## src/rtl/seq_multiplier.sv

```systemverilog
// Shift-and-add multiplier: WIDTH-bit operands, 2*WIDTH-bit product after WIDTH cycles.
// Define SEQ_MULTIPLIER_SIGNED_EN for two's-complement operands and product.
module seq_multiplier #(
  parameter int WIDTH = 4
) (
  input  logic               clk,
  input  logic               rst_n,
  input  logic               start,
  input  logic [WIDTH-1:0]   a,
  input  logic [WIDTH-1:0]   b,
  output logic               busy,
  output logic               done,
  output logic [2*WIDTH-1:0] r
);

  localparam int PW    = 2 * WIDTH;
  localparam int CNT_W = $clog2(WIDTH);

  typedef enum logic {IDLE, RUN} state_t;

  state_t             state, state_nxt;
  logic [CNT_W-1:0]   cnt;
  logic [PW-1:0]      mcand;
  logic [PW-1:0]      acc;
  logic [PW-1:0]      acc_sum;
  logic [PW-1:0]      product;
  logic [WIDTH-1:0]   mplier;
  logic [WIDTH-1:0]   cap_a;
  logic [WIDTH-1:0]   cap_b;
  logic               last;

`ifdef SEQ_MULTIPLIER_SIGNED_EN
  logic neg;

  // Magnitude of the most negative value wraps to 2^(WIDTH-1), which is exact unsigned.
  function automatic logic [WIDTH-1:0] magnitude(input logic signed [WIDTH-1:0] v);
    logic signed [WIDTH-1:0] nv;
    nv = -v;
    return v[WIDTH-1] ? nv : v;
  endfunction

  function automatic logic [PW-1:0] apply_sign(input logic [PW-1:0] p, input logic s);
    logic signed [PW-1:0] ps;
    ps = signed'(p);
    return s ? -ps : ps;
  endfunction

  assign cap_a   = magnitude(a);
  assign cap_b   = magnitude(b);
  assign product = apply_sign(acc_sum, neg);
`else
  assign cap_a   = a;
  assign cap_b   = b;
  assign product = acc_sum;
`endif

  assign last    = (cnt == CNT_W'(WIDTH - 1));
  assign acc_sum = acc + (mplier[0] ? mcand : '0);
  assign busy    = (state == RUN);

  always_ff @(posedge clk or negedge rst_n) begin
    if (!rst_n) state <= IDLE;
    else        state <= state_nxt;
  end

  always_comb begin
    state_nxt = state;
    case (state)
      IDLE:    if (start) state_nxt = RUN;
      RUN:     if (last)  state_nxt = IDLE;
      default: state_nxt = IDLE;
    endcase
  end

  always_ff @(posedge clk or negedge rst_n) begin
    if (!rst_n) begin
      cnt    <= '0;
      mcand  <= '0;
      mplier <= '0;
      acc    <= '0;
      r      <= '0;
      done   <= 1'b0;
`ifdef SEQ_MULTIPLIER_SIGNED_EN
      neg    <= 1'b0;
`endif
    end else begin
      done <= 1'b0;
      if (state == IDLE) begin
        if (start) begin
          mcand  <= {{WIDTH{1'b0}}, cap_a};
          mplier <= cap_b;
          acc    <= '0;
          cnt    <= '0;
`ifdef SEQ_MULTIPLIER_SIGNED_EN
          neg    <= a[WIDTH-1] ^ b[WIDTH-1];
`endif
        end
      end else begin
        acc    <= acc_sum;
        mcand  <= mcand << 1;
        mplier <= mplier >> 1;
        cnt    <= cnt + 1'b1;
        // Final partial product is folded straight into R on the completing edge.
        if (last) begin
          r    <= product;
          done <= 1'b1;
        end
      end
    end
  end

endmodule
```

## config.mk

```make
export PLATFORM = ihp-sg13g2
export DESIGN_NAME = seq_multiplier
export DESIGN_NICKNAME = d
export VERILOG_FILES = /design/src/rtl/seq_multiplier.sv
export SDC_FILE = /design/constraint.sdc
export NUM_CORES = 1
export LEC_CHECK = 0
export ABC_AREA = 0
export BUFFER_PORTS_ARGS = -buffer_cell sg13g2_buf_2
export CORE_ASPECT_RATIO = 2
export CORE_UTILIZATION = 28
export CTS_BUF_LIST = sg13g2_buf_4
export DETAILED_ROUTE_END_ITERATION = 10
export GPL_ROUTABILITY_DRIVEN = 0
export SETUP_SLACK_MARGIN = 0.1
export SKIP_LAST_GASP = 1
export SLEW_MARGIN = 20
export SYNTH_ARGS = -nofsm -noshare
export SYNTH_HDL_FRONTEND = slang
export SYNTH_SLANG_ARGS = --single-unit
```

## constraint.sdc

```tcl
create_clock -name clk -period 1.7 [get_ports clk]
set_input_delay 0.085 -clock clk [delete_from_list [all_inputs] [get_ports clk]]
set_output_delay 0.085 -clock clk [all_outputs]
set_load 0.01 [all_outputs]
```

==> results.sh, run 1 <==
export IMPL_wl_um=6590
export IMPL_ant_nets=0
export IMPL_cap_violations=0
export IMPL_hp_class="input pin to flop"
export IMPL_maxSlewHeadroom_pct=90.9
export IMPL_syn_inst=221
export IMPL_synthToLayoutAreaGrowth_pct=9.18
export IMPL_max_freq_mhz=674
export IMPL_final_common_cell="nand2_1"
export IMPL_seq_area_mm2=0.00157
export IMPL_hold_viol_final=0
export IMPL_setup_tns_ns=0
export IMPL_yosysSeqAreaShare_pct=46.1
export IMPL_cp_max_fo=6
export IMPL_slew_violations=0
export IMPL_synth_area_mux_share_pct=1.60
export IMPL_antenna_found_initial=0
export IMPL_min_period_ns=1.48
export IMPL_final_nets=269
export IMPL_pwr_share_comb_pct=30.6
export IMPL_worstMarginPinSlew_ns=0.228
export IMPL_yosys_cell_types_count=26
export IMPL_clock_sinks=32
export IMPL_rsz0062_at_grt="false"
export IMPL_cts_buffers=9
export IMPL_yosysWarnings=1
export IMPL_arrival_ns=1.60
export IMPL_required_ns=1.81
export IMPL_drv_fanout=0
export IMPL_setup_viol=0
export IMPL_final_cell_mix="33 x nand2_1, 32 x dfrbpq_1, 28 x o21ai_1, 20 x buf_2, 18 x buf_1"
export IMPL_synth_comb_area_leader="simple AND/OR/NAND/NOR gates"
export IMPL_chipWidth_um=113
export IMPL_post_cts_setup_buffer_count=0
export IMPL_syn_area_per_cell_um2=15.4
export IMPL_routedLengthmetal2_um=3910
export IMPL_grt_pass1_vias=1548
export IMPL_drt_vias_per_instance=6.61
export IMPL_io_buffers=20
export IMPL_power_density_mw_per_mm2=782
export IMPL_ios=21
export IMPL_dp_hpwl_um=5150
export IMPL_cts_tree="built"
export IMPL_yosys_area_share_simple_pct=21.1
export IMPL_wl_metal3_um=2150
export IMPL_drc=0
export IMPL_grt_pass1_wl_um=10300
export IMPL_critPathKind="flop to flop"
export IMPL_initial_core_util_pct=29.1
export IMPL_finalCritPeriodShare_pct=87.3
export IMPL_dp_cells=247
export IMPL_skew_ns=0.00592
export IMPL_synth_xor_area_share_pct=6.40
export IMPL_synth_seq_cells=32
export IMPL_drt_iter0_drc=136
export IMPL_wl_metal4_um=530
export IMPL_switching_power_mw=0.890
export IMPL_insertion_delay_ns=0.23
export IMPL_num_tap_cells=0
export IMPL_htree_num_levels=3
export IMPL_grt_max_degree=9
export IMPL_vdd_drop_max_mv=2.41
export IMPL_final_core_util_pct=31.8
export IMPL_coreArea_mm2=0.0117
export IMPL_end_kind="flop"
export IMPL_row_count=40
export IMPL_cts_root_buf="buf_4"
export IMPL_multi_input_comb_area_mm2=0.00164
export IMPL_synth_ff_type="dfrbpq_1"
export IMPL_fill_cells=812
export IMPL_p_leak_nw=506
export IMPL_use_metal3_pct=4.99
export IMPL_critPathLaunchType="flop"
export IMPL_clockPowerShare_pct=12.9
export IMPL_wire_per_inst_um=25.7
export IMPL_postCtsHoldBufs=0
export IMPL_drive_gt1_share_pct=12.5
export IMPL_switching_share_pct=30.7
export IMPL_ctsResizeCount=0
export IMPL_die_h_um=191
export IMPL_grt_usage_pct=4.58
export IMPL_busiest_layer="Metal2"
export IMPL_grt_overflow_total=0
export IMPL_clock_path_buffers=2
export IMPL_syn_nets=232
export IMPL_vias=1692
export IMPL_status="completed"
export IMPL_final_cells=256
export IMPL_grt_util_metal2_pct=14.0
export IMPL_antennaDiodeCount=0
export IMPL_clkSlewWorstSetupHoldPaths_ns=0.04
export IMPL_drt_pass1_iter_count=4
export IMPL_p_int_mw=2.01
export IMPL_die_area_mm2=0.0215
export IMPL_share_seq_of_total_power_pct=56.4
export IMPL_synth_compound_area_share_pct=19.2
export IMPL_syn_area_mm2=0.00340
export IMPL_use_metal4_pct=0.324
## registers in the layout (all words and copies together) (netlist names)
signal  cells
r           8
done        1
cnt         2
mcand       8
busy        1
acc         8
mplier      4
## kinds of logic after synthesis
logic type / count (synthesis)
AND/OR/NAND/NOR: 84
AO/OA/AOI/OAI: 64
flip-flops: 32
buffers and inverters: 23
XOR/XNOR: 15
multiplexers: 3
## per-layer routing
metal | part of all wire [%] | vias to the layer above
Metal3 | 33 | 63
Metal1 | - | 858
Metal5 | 0 | -
Metal4 | 8.0 | 0
Metal2 | 59 | 771
## power groups by stage
stage               Combinational (mW)  Sequential, mW  Clock (mW)
floorplan                        0.684            1.59           0
global placement                 0.877            1.64           0
detailed placement               0.888            1.65           0
CTS                              0.892            1.64       0.387
global route                      1.01            1.68       0.418
finish                           0.889            1.64       0.376
## cell usage after synthesis, types with 2 or more instances
master	count	area share (%)
a21o_1	14	5.2
nand2_1	33	7.0
and2_1	9	2.4
a221oi_1	3	1.3
nor2_1	11	2.3
dfrbpq_1	32	46
xnor2_1	5	2.1
nor3_1	7	1.9
nand4_1	3	0.96
o21ai_1	28	7.5
a21oi_1	16	4.3
or3_2	2	0.85
buf_4	6	2.6
buf_1	6	1.3
mux2_1	3	1.6
inv_1	11	1.8
a22oi_1	3	0.96
nand3_1	11	2.9
or2_1	2	0.53
xor2_1	10	4.3
## worst paths after layout
kind	slack [ns]	depth (start not counted)	to	from
worst max-delay path	0.22	7	acc[5]	mcand[0]
worst min-delay path	0.03	3	mcand[0]	a[0]
worst max register to register	0.22	7	acc[5]	mcand[0]
worst min register to register	0.28	2	r[5]	r[5]
max in group asynchronous	1.27	2	acc[4]	rst_n
min in group asynchronous	0.12	1	acc[6]	rst_n
## stage by stage
| stage | setup slack (ns) | instance area [um2] | power, mW | hold slack, ns |
|---|---|---|---|---|
| floorplan | 0.374 | 3400 | 2.28 | 0.182 |
| global placement | 0.271 | 3580 | 2.52 | 0.259 |
| global route | 0.104 | 3710 | 3.10 | 0.00571 |
| finish | 0.216 | 3710 | 2.90 | 0.0276 |
| CTS | 0.219 | 3710 | 2.92 | 0.0214 |
| detailed placement | 0.228 | 3580 | 2.54 | 0.267 |
## area by class of cell
| class | instances | share of cell area, % |
|---|---|---|
| Clock buffer | 9 | 3.52 |
| Sequential cell | 32 | 42.2 |
| Inverter | 11 | 1.61 |
| Timing Repair Buffer | 38 | 8.41 |
| Multi-Input combinational cell | 166 | 44.2 |
## worst max-delay path, stage by stage (launching register included)
cell and delay, ns:
dfrbpq_1 0.24, a22oi_1 0.17, o21ai_1 0.22, mux2_1 0.21, a221oi_1 0.13, o21ai_1 0.15, a21o_1 0.14, a21o_1 0.11
Power figures use the tool's default switching activity.
==> inputs of run 2 (changes only) <==
ABC_AREA = 1   (was 0)
CORE_ASPECT_RATIO = not set   (was 2)
CORE_UTILIZATION = 36   (was 28)
==> results.sh, run 2 <==
export IMPL_fin_hold_ws_ns=0.0440
export IMPL_post_cts_setup_buffer_count=0
export IMPL_syn_inst=164
export IMPL_multi_input_comb_area_mm2=0.00101
export IMPL_synth_comb_area_leader="simple AND/OR/NAND/NOR gates"
export IMPL_cts_tree="built"
export IMPL_power_total_mw=2.48
export IMPL_min_period_ns=1.41
export IMPL_end_kind="flop"
export IMPL_cts_buffers=9
export IMPL_postCtsHoldBufs=0
export IMPL_syn_nets=175
export IMPL_synth_seq_cells=32
export IMPL_coreArea_mm2=0.00719
export IMPL_critPathKind="flop to flop"
export IMPL_drt_pass1_iter_count=4
export IMPL_yosys_cell_types_count=16
export IMPL_rr_startpoint="mplier[0]"
export IMPL_final_common_cell="dfrbpq_1"
export IMPL_slew_violations=0
export IMPL_synthTopCellsByArea="dfrbpq_1 58%, o21ai_1 9.3%, nand2_1 8.3%, nand3_1 4.0%, nand2_2 3.6%"
export IMPL_io_buffers=20
export IMPL_status="completed"
export IMPL_grt_pass1_wl_um=7110
export IMPL_hold_depth=3
export IMPL_synth_largest_area_cell="dfrbpq_1"
export IMPL_drive_gt1_share_pct=19.0
export IMPL_share_seq_of_total_power_pct=63.2
export IMPL_synth_compound_area_share_pct=14.3
export IMPL_final_area_mm2=0.00306
export IMPL_yosysWarnings=1
export IMPL_timing_rr_end="acc[7]"
export IMPL_clock_path_buffers=2
export IMPL_grt_usage_pct=4.54
export IMPL_wl_um=4310
export IMPL_pwr_share_comb_pct=22.4
export IMPL_worstMarginPinSlew_ns=0.278
export IMPL_synthTopCellsByCount="32 x dfrbpq_1, 31 x nand2_1, 28 x o21ai_1, 15 x inv_1, 12 x nand3_1"
export IMPL_setup_viol=0
export IMPL_wire_per_inst_um=21.6
export IMPL_clkSlewWorstSetupHoldPaths_ns=0.04
export IMPL_synth_area_mux_share_pct=0
export IMPL_syn_area_per_cell_um2=16.6
export IMPL_max_stage_delay_ns=0.22
export IMPL_switching_power_mw=0.634
export IMPL_hold_path_end="mcand[0]"
export IMPL_grt_pass1_vias=1243
export IMPL_arrival_ns=1.51
export IMPL_p_leak_nw=267
export IMPL_ios=21
export IMPL_synth_top_area_share_pct=57.7
export IMPL_skew_ns=0.00387
export IMPL_drt_vias_per_instance=5.72
export IMPL_switching_share_pct=25.5
export IMPL_cts_root_buf="buf_4"
export IMPL_yosysSeqAreaShare_pct=57.7
export IMPL_num_tap_cells=0
export IMPL_rsz0062_at_grt="false"
export IMPL_vias=1144
export IMPL_required_ns=1.80
export IMPL_die_h_um=122
export IMPL_drc=0
export IMPL_grt_overflow_total=0
export IMPL_crit_chain="buf_1 -> buf_1 -> nand3_1 -> nor2b_1 -> nand2_2 -> nand2_2 -> nand2_2 -> nand2_2 -> nand2_2 -> nand2_2 -> nand2_2 -> nand3_1 -> nand3_1 -> nand2_1"
export IMPL_synth_xor_area_share_pct=3.74
export IMPL_insertion_delay_ns=0.22
export IMPL_synth_most_common_cell="dfrbpq_1"
export IMPL_vdd_drop_max_mv=9.84
export IMPL_crit_top_cell="nand2_2"
export IMPL_yosys_area_share_simple_pct=19.0
export IMPL_dp_cells=191
export IMPL_final_cells=200
export IMPL_antenna_found_initial=0
export IMPL_largestRegisters="acc: 8 flops, mcand: 8 flops, r: 8 flops"
export IMPL_antennaDiodeCount=0
export IMPL_worstHoldStart="a[0]"
export IMPL_ctsResizeCount=0
export IMPL_setup_tns_ns=0
export IMPL_grt_max_degree=9
export IMPL_hp_class="input pin to flop"
export IMPL_dpl_cell_area_mm2=0.00293
export IMPL_syn_area_mm2=0.00272
export IMPL_row_count=22
export IMPL_drv_fanout=0
export IMPL_hold_viol_final=0
export IMPL_seq_area_mm2=0.00157
export IMPL_dp_hpwl_um=3320
export IMPL_critPathLaunchType="flop"
export IMPL_slowest_stage="dfrbpq_1"
export IMPL_finalCritPeriodShare_pct=83.1
export IMPL_initial_core_util_pct=37.8
export IMPL_drt_iter0_drc=64
export IMPL_cp_max_fo=8
export IMPL_htree_num_levels=3
export IMPL_cap_violations=0
export IMPL_fill_cells=469
export IMPL_synth_ff_type="dfrbpq_1"
export IMPL_maxSlewHeadroom_pct=88.9
export IMPL_clockPowerShare_pct=14.4
export IMPL_chipWidth_um=122
export IMPL_die_area_mm2=0.0149
export IMPL_final_nets=213
export IMPL_synthToLayoutAreaGrowth_pct=12.8
export IMPL_ant_nets=0
export IMPL_clock_sinks=32
export IMPL_max_freq_mhz=708
export IMPL_reg2reg_slack_ns=0.29
export IMPL_final_cell_mix="32 x dfrbpq_1, 31 x nand2_1, 28 x o21ai_1, 20 x buf_2, 15 x inv_1"
export IMPL_power_density_mw_per_mm2=810
export IMPL_r2r_cells=14
export IMPL_p_int_mw=1.85
[run 2: changes by cell type after synthesis, sizes merged, moves of 4 or more]
cell and delta:
a21o -14, and2 -9, nor2 -9, xor2 -8
a21oi -7, nand2 +7, nor3 -7, buf -6
nor2b +6, inv +4
[run 2: worst max-delay path by stage]
| stage | to | slack [ns] | startpoint |
|---|---|---|---|
| floorplan | acc[7] | 0.47 | mplier[0] |
| global placement | acc[7] | 0.36 | mplier[0] |
| detailed placement | acc[7] | 0.28 | mplier[0] |
| CTS | acc[7] | 0.29 | mplier[0] |
| global route | r[7] | 0.15 | mplier[0] |
| finish | acc[7] | 0.29 | mplier[0] |
[run 2: critical path, delay by kind of cell, from the launching register on]
kind | cells | cell delay, ns
simple gates | 12 | 0.80
flops | 1 | 0.22
buf+inv | 2 | 0.29
[run 2: final cells by class]
| type | count | area share (%) |
|---|---|---|
| Sequential cell | 32 | 51.2 |
| Multi-Input combinational cell | 111 | 32.9 |
| Timing Repair Buffer | 33 | 9.00 |
| Clock buffer | 9 | 4.26 |
| Inverter | 15 | 2.66 |
[run 2: per-layer routing]
layer,GRT usage [%],vias to the layer above,routed length (um)
Metal1,-,641,-
Metal2,10.0,494,2160
Metal3,8.28,9,2080
Metal4,0,0,73
Metal5,0,-,0
[run 2: through the flow]
step | setup slack, ns | utilization [%]
detailed placement | 0.285 | 40.8
CTS | 0.290 | 42.7
global route | 0.147 | 42.7
finish | 0.287 | 42.7
global placement | 0.363 | 40.8
floorplan | 0.474 | -
[run 2: power groups by stage]
stage	registers, mW	clock network, mW	logic (mW)
floorplan	1.57	0	0.375
global placement	1.58	0	0.548
detailed placement	1.58	0	0.567
CTS	1.57	0.371	0.564
global route	1.60	0.401	0.643
finish	1.57	0.357	0.557
[run 2: logic make-up after synthesis]
logic type / count (synthesis)
simple gates: 62
compound gates: 42
flops: 32
buf+inv: 21
xor+xnor: 7
==> inputs of run 3 (changes only) <==
clock period = 1.2 ns   (was 1.7 ns; I/O delays follow)
==> results.sh, run 3 (same netlist as run 2, synthesis figures left out) <==
export IMPL_status="finished, violations left"
export IMPL_violations="negative setup slack"
export IMPL_drive_gt1_share_pct=19.4
export IMPL_drt_pass1_iter_count=4
export IMPL_arrival_ns=1.38
export IMPL_wl_um=4580
export IMPL_die_h_um=122
export IMPL_initial_core_util_pct=37.8
export IMPL_dpl_cell_area_mm2=0.00301
export IMPL_setup_worst_path_end="acc[3]"
export IMPL_final_nets=238
export IMPL_vdd_drop_max_mv=8.15
export IMPL_final_cells=232
export IMPL_place_ws_ns=-0.0168
export IMPL_chipWidth_um=122
export IMPL_rr_startpoint="mplier[0]"
export IMPL_ios=21
export IMPL_grt_usage_pct=4.89
export IMPL_grt_max_degree=9
export IMPL_hold_viol_final=0
export IMPL_row_count=22
export IMPL_fill_cells=447
export IMPL_power_density_mw_per_mm2=1100
export IMPL_worstHoldStart="a[3]"
export IMPL_drc=0
export IMPL_wl_metal3_um=2100
export IMPL_reg2reg_slack_ns=-0.09
export IMPL_worstMarginPinSlew_ns=0.259
export IMPL_max_freq_mhz=777
export IMPL_hp_class="input pin to flop"
export IMPL_maxSlewHeadroom_pct=89.7
export IMPL_p_leak_nw=256
export IMPL_coreArea_mm2=0.00719
export IMPL_final_area_mm2=0.00330
export IMPL_final_cell_mix="35 x buf_1, 30 x nand2_1, 30 x dfrbpq_1, 28 x o21ai_1, 23 x buf_2"
export IMPL_antenna_found_initial=0
export IMPL_io_buffers=20
export IMPL_routedLengthmetal2_um=2380
export IMPL_clock_path_buffers=2
export IMPL_cts_buffers=9
export IMPL_setup_viol=10
export IMPL_grt_pass1_wl_um=7760
export IMPL_die_area_mm2=0.0149
export IMPL_drt_iter0_drc=76
export IMPL_critPathLaunchType="flop"
export IMPL_cts_tree="built"
export IMPL_end_kind="flop"
export IMPL_required_ns=1.29
export IMPL_cts_root_buf="buf_4"
export IMPL_drt_vias_per_instance=5.34
export IMPL_cap_violations=0
export IMPL_num_tap_cells=0
export IMPL_insertion_delay_ns=0.22
export IMPL_wire_per_inst_um=19.8
export IMPL_r2r_cells=12
export IMPL_htree_num_levels=3
export IMPL_finalCritPeriodShare_pct=107
export IMPL_skew_ns=0.00680
export IMPL_clock_sinks=32
export IMPL_final_common_cell="buf_1"
export IMPL_min_period_ns=1.29
export IMPL_setup_tns_ns=-0.565
export IMPL_ant_nets=0
export IMPL_power_total_mw=3.62
export IMPL_slew_violations=0
export IMPL_grt_pass1_vias=1324
export IMPL_synthToLayoutAreaGrowth_pct=21.4
export IMPL_largestRegisters="acc: 8 flops, mcand: 8 flops, r: 8 flops"
export IMPL_antennaDiodeCount=0
export IMPL_cp_max_fo=6
export IMPL_clkSlewWorstSetupHoldPaths_ns=0.04
export IMPL_timing_rr_end="acc[3]"
export IMPL_dp_cells=201
export IMPL_drv_fanout=0
export IMPL_grt_overflow_total=0
export IMPL_vias=1240
export IMPL_setup_ws_ns=-0.0874
export IMPL_wl_metal4_um=95
export IMPL_dp_hpwl_um=3280
export IMPL_rsz0062_at_grt="true"
export IMPL_crit_start="mplier[0]"
export IMPL_critPathKind="flop to flop"
run 3: metrics by stage:
stage               hold slack, ns  util (%)
detailed placement           0.241      41.9
finish                      0.0273      45.9
global placement             0.240      41.9
floorplan                    0.157         -
global route               0.00484      45.9
CTS                         0.0177      45.6
run 3: cell type report:
type	count	area, um2	area share, %
Clock inverter	7	38.1	1.15
Inverter	15	81.6	2.47
Sequential cell	32	1570	47.6
Timing Repair Buffer	58	463	14.0
Multi-Input combinational cell	111	1020	30.8
Clock buffer	9	131	3.96
run 3: worst max-delay path, stage by stage (launching register included):
cell and delay, ns:
dfrbpq_2 0.21, buf_1 0.08, nand3_1 0.10, nor2b_2 0.12, nand2_1 0.06, nand2_2 0.07
buf_1 0.07, buf_1 0.07, buf_1 0.06, buf_1 0.06, buf_2 0.07, xnor2_1 0.10
o21ai_1 0.10
run 3: worst min-delay path by stage:
stage	end	cells past startpoint	slack (ns)
detailed placement	mplier[3]	3	0.24
floorplan	acc[0]	0	0.16
finish	mcand[3]	3	0.03
CTS	mplier[3]	3	0.02
global route	mplier[3]	3	0.005
global placement	mcand[0]	3	0.24
run 3: repair_timing:
action,CTS,global route
resized for setup,2,3
endpoints found under the setup margin,5,12
endpoints found under the hold margin,0,0
hold buffers,0,0
setup buffers,13,2
pin swaps,4,5
run 3: routing by layer:
layer / up-vias / GRT usage [%] / share of wire (%)
Metal5: - / 0 / 0
Metal4: 0 / 0 / 2.1
Metal3: 16 / 8.13 / 46
Metal2: 528 / 11.9 / 52
Metal1: 696 / - / -
run 3: where the power goes:
group | switching, mW | internal [mW] | total, mW
clock network | 0.261 | 0.292 | 0.553
registers | 0.182 | 2.04 | 2.22
logic | 0.501 | 0.348 | 0.850
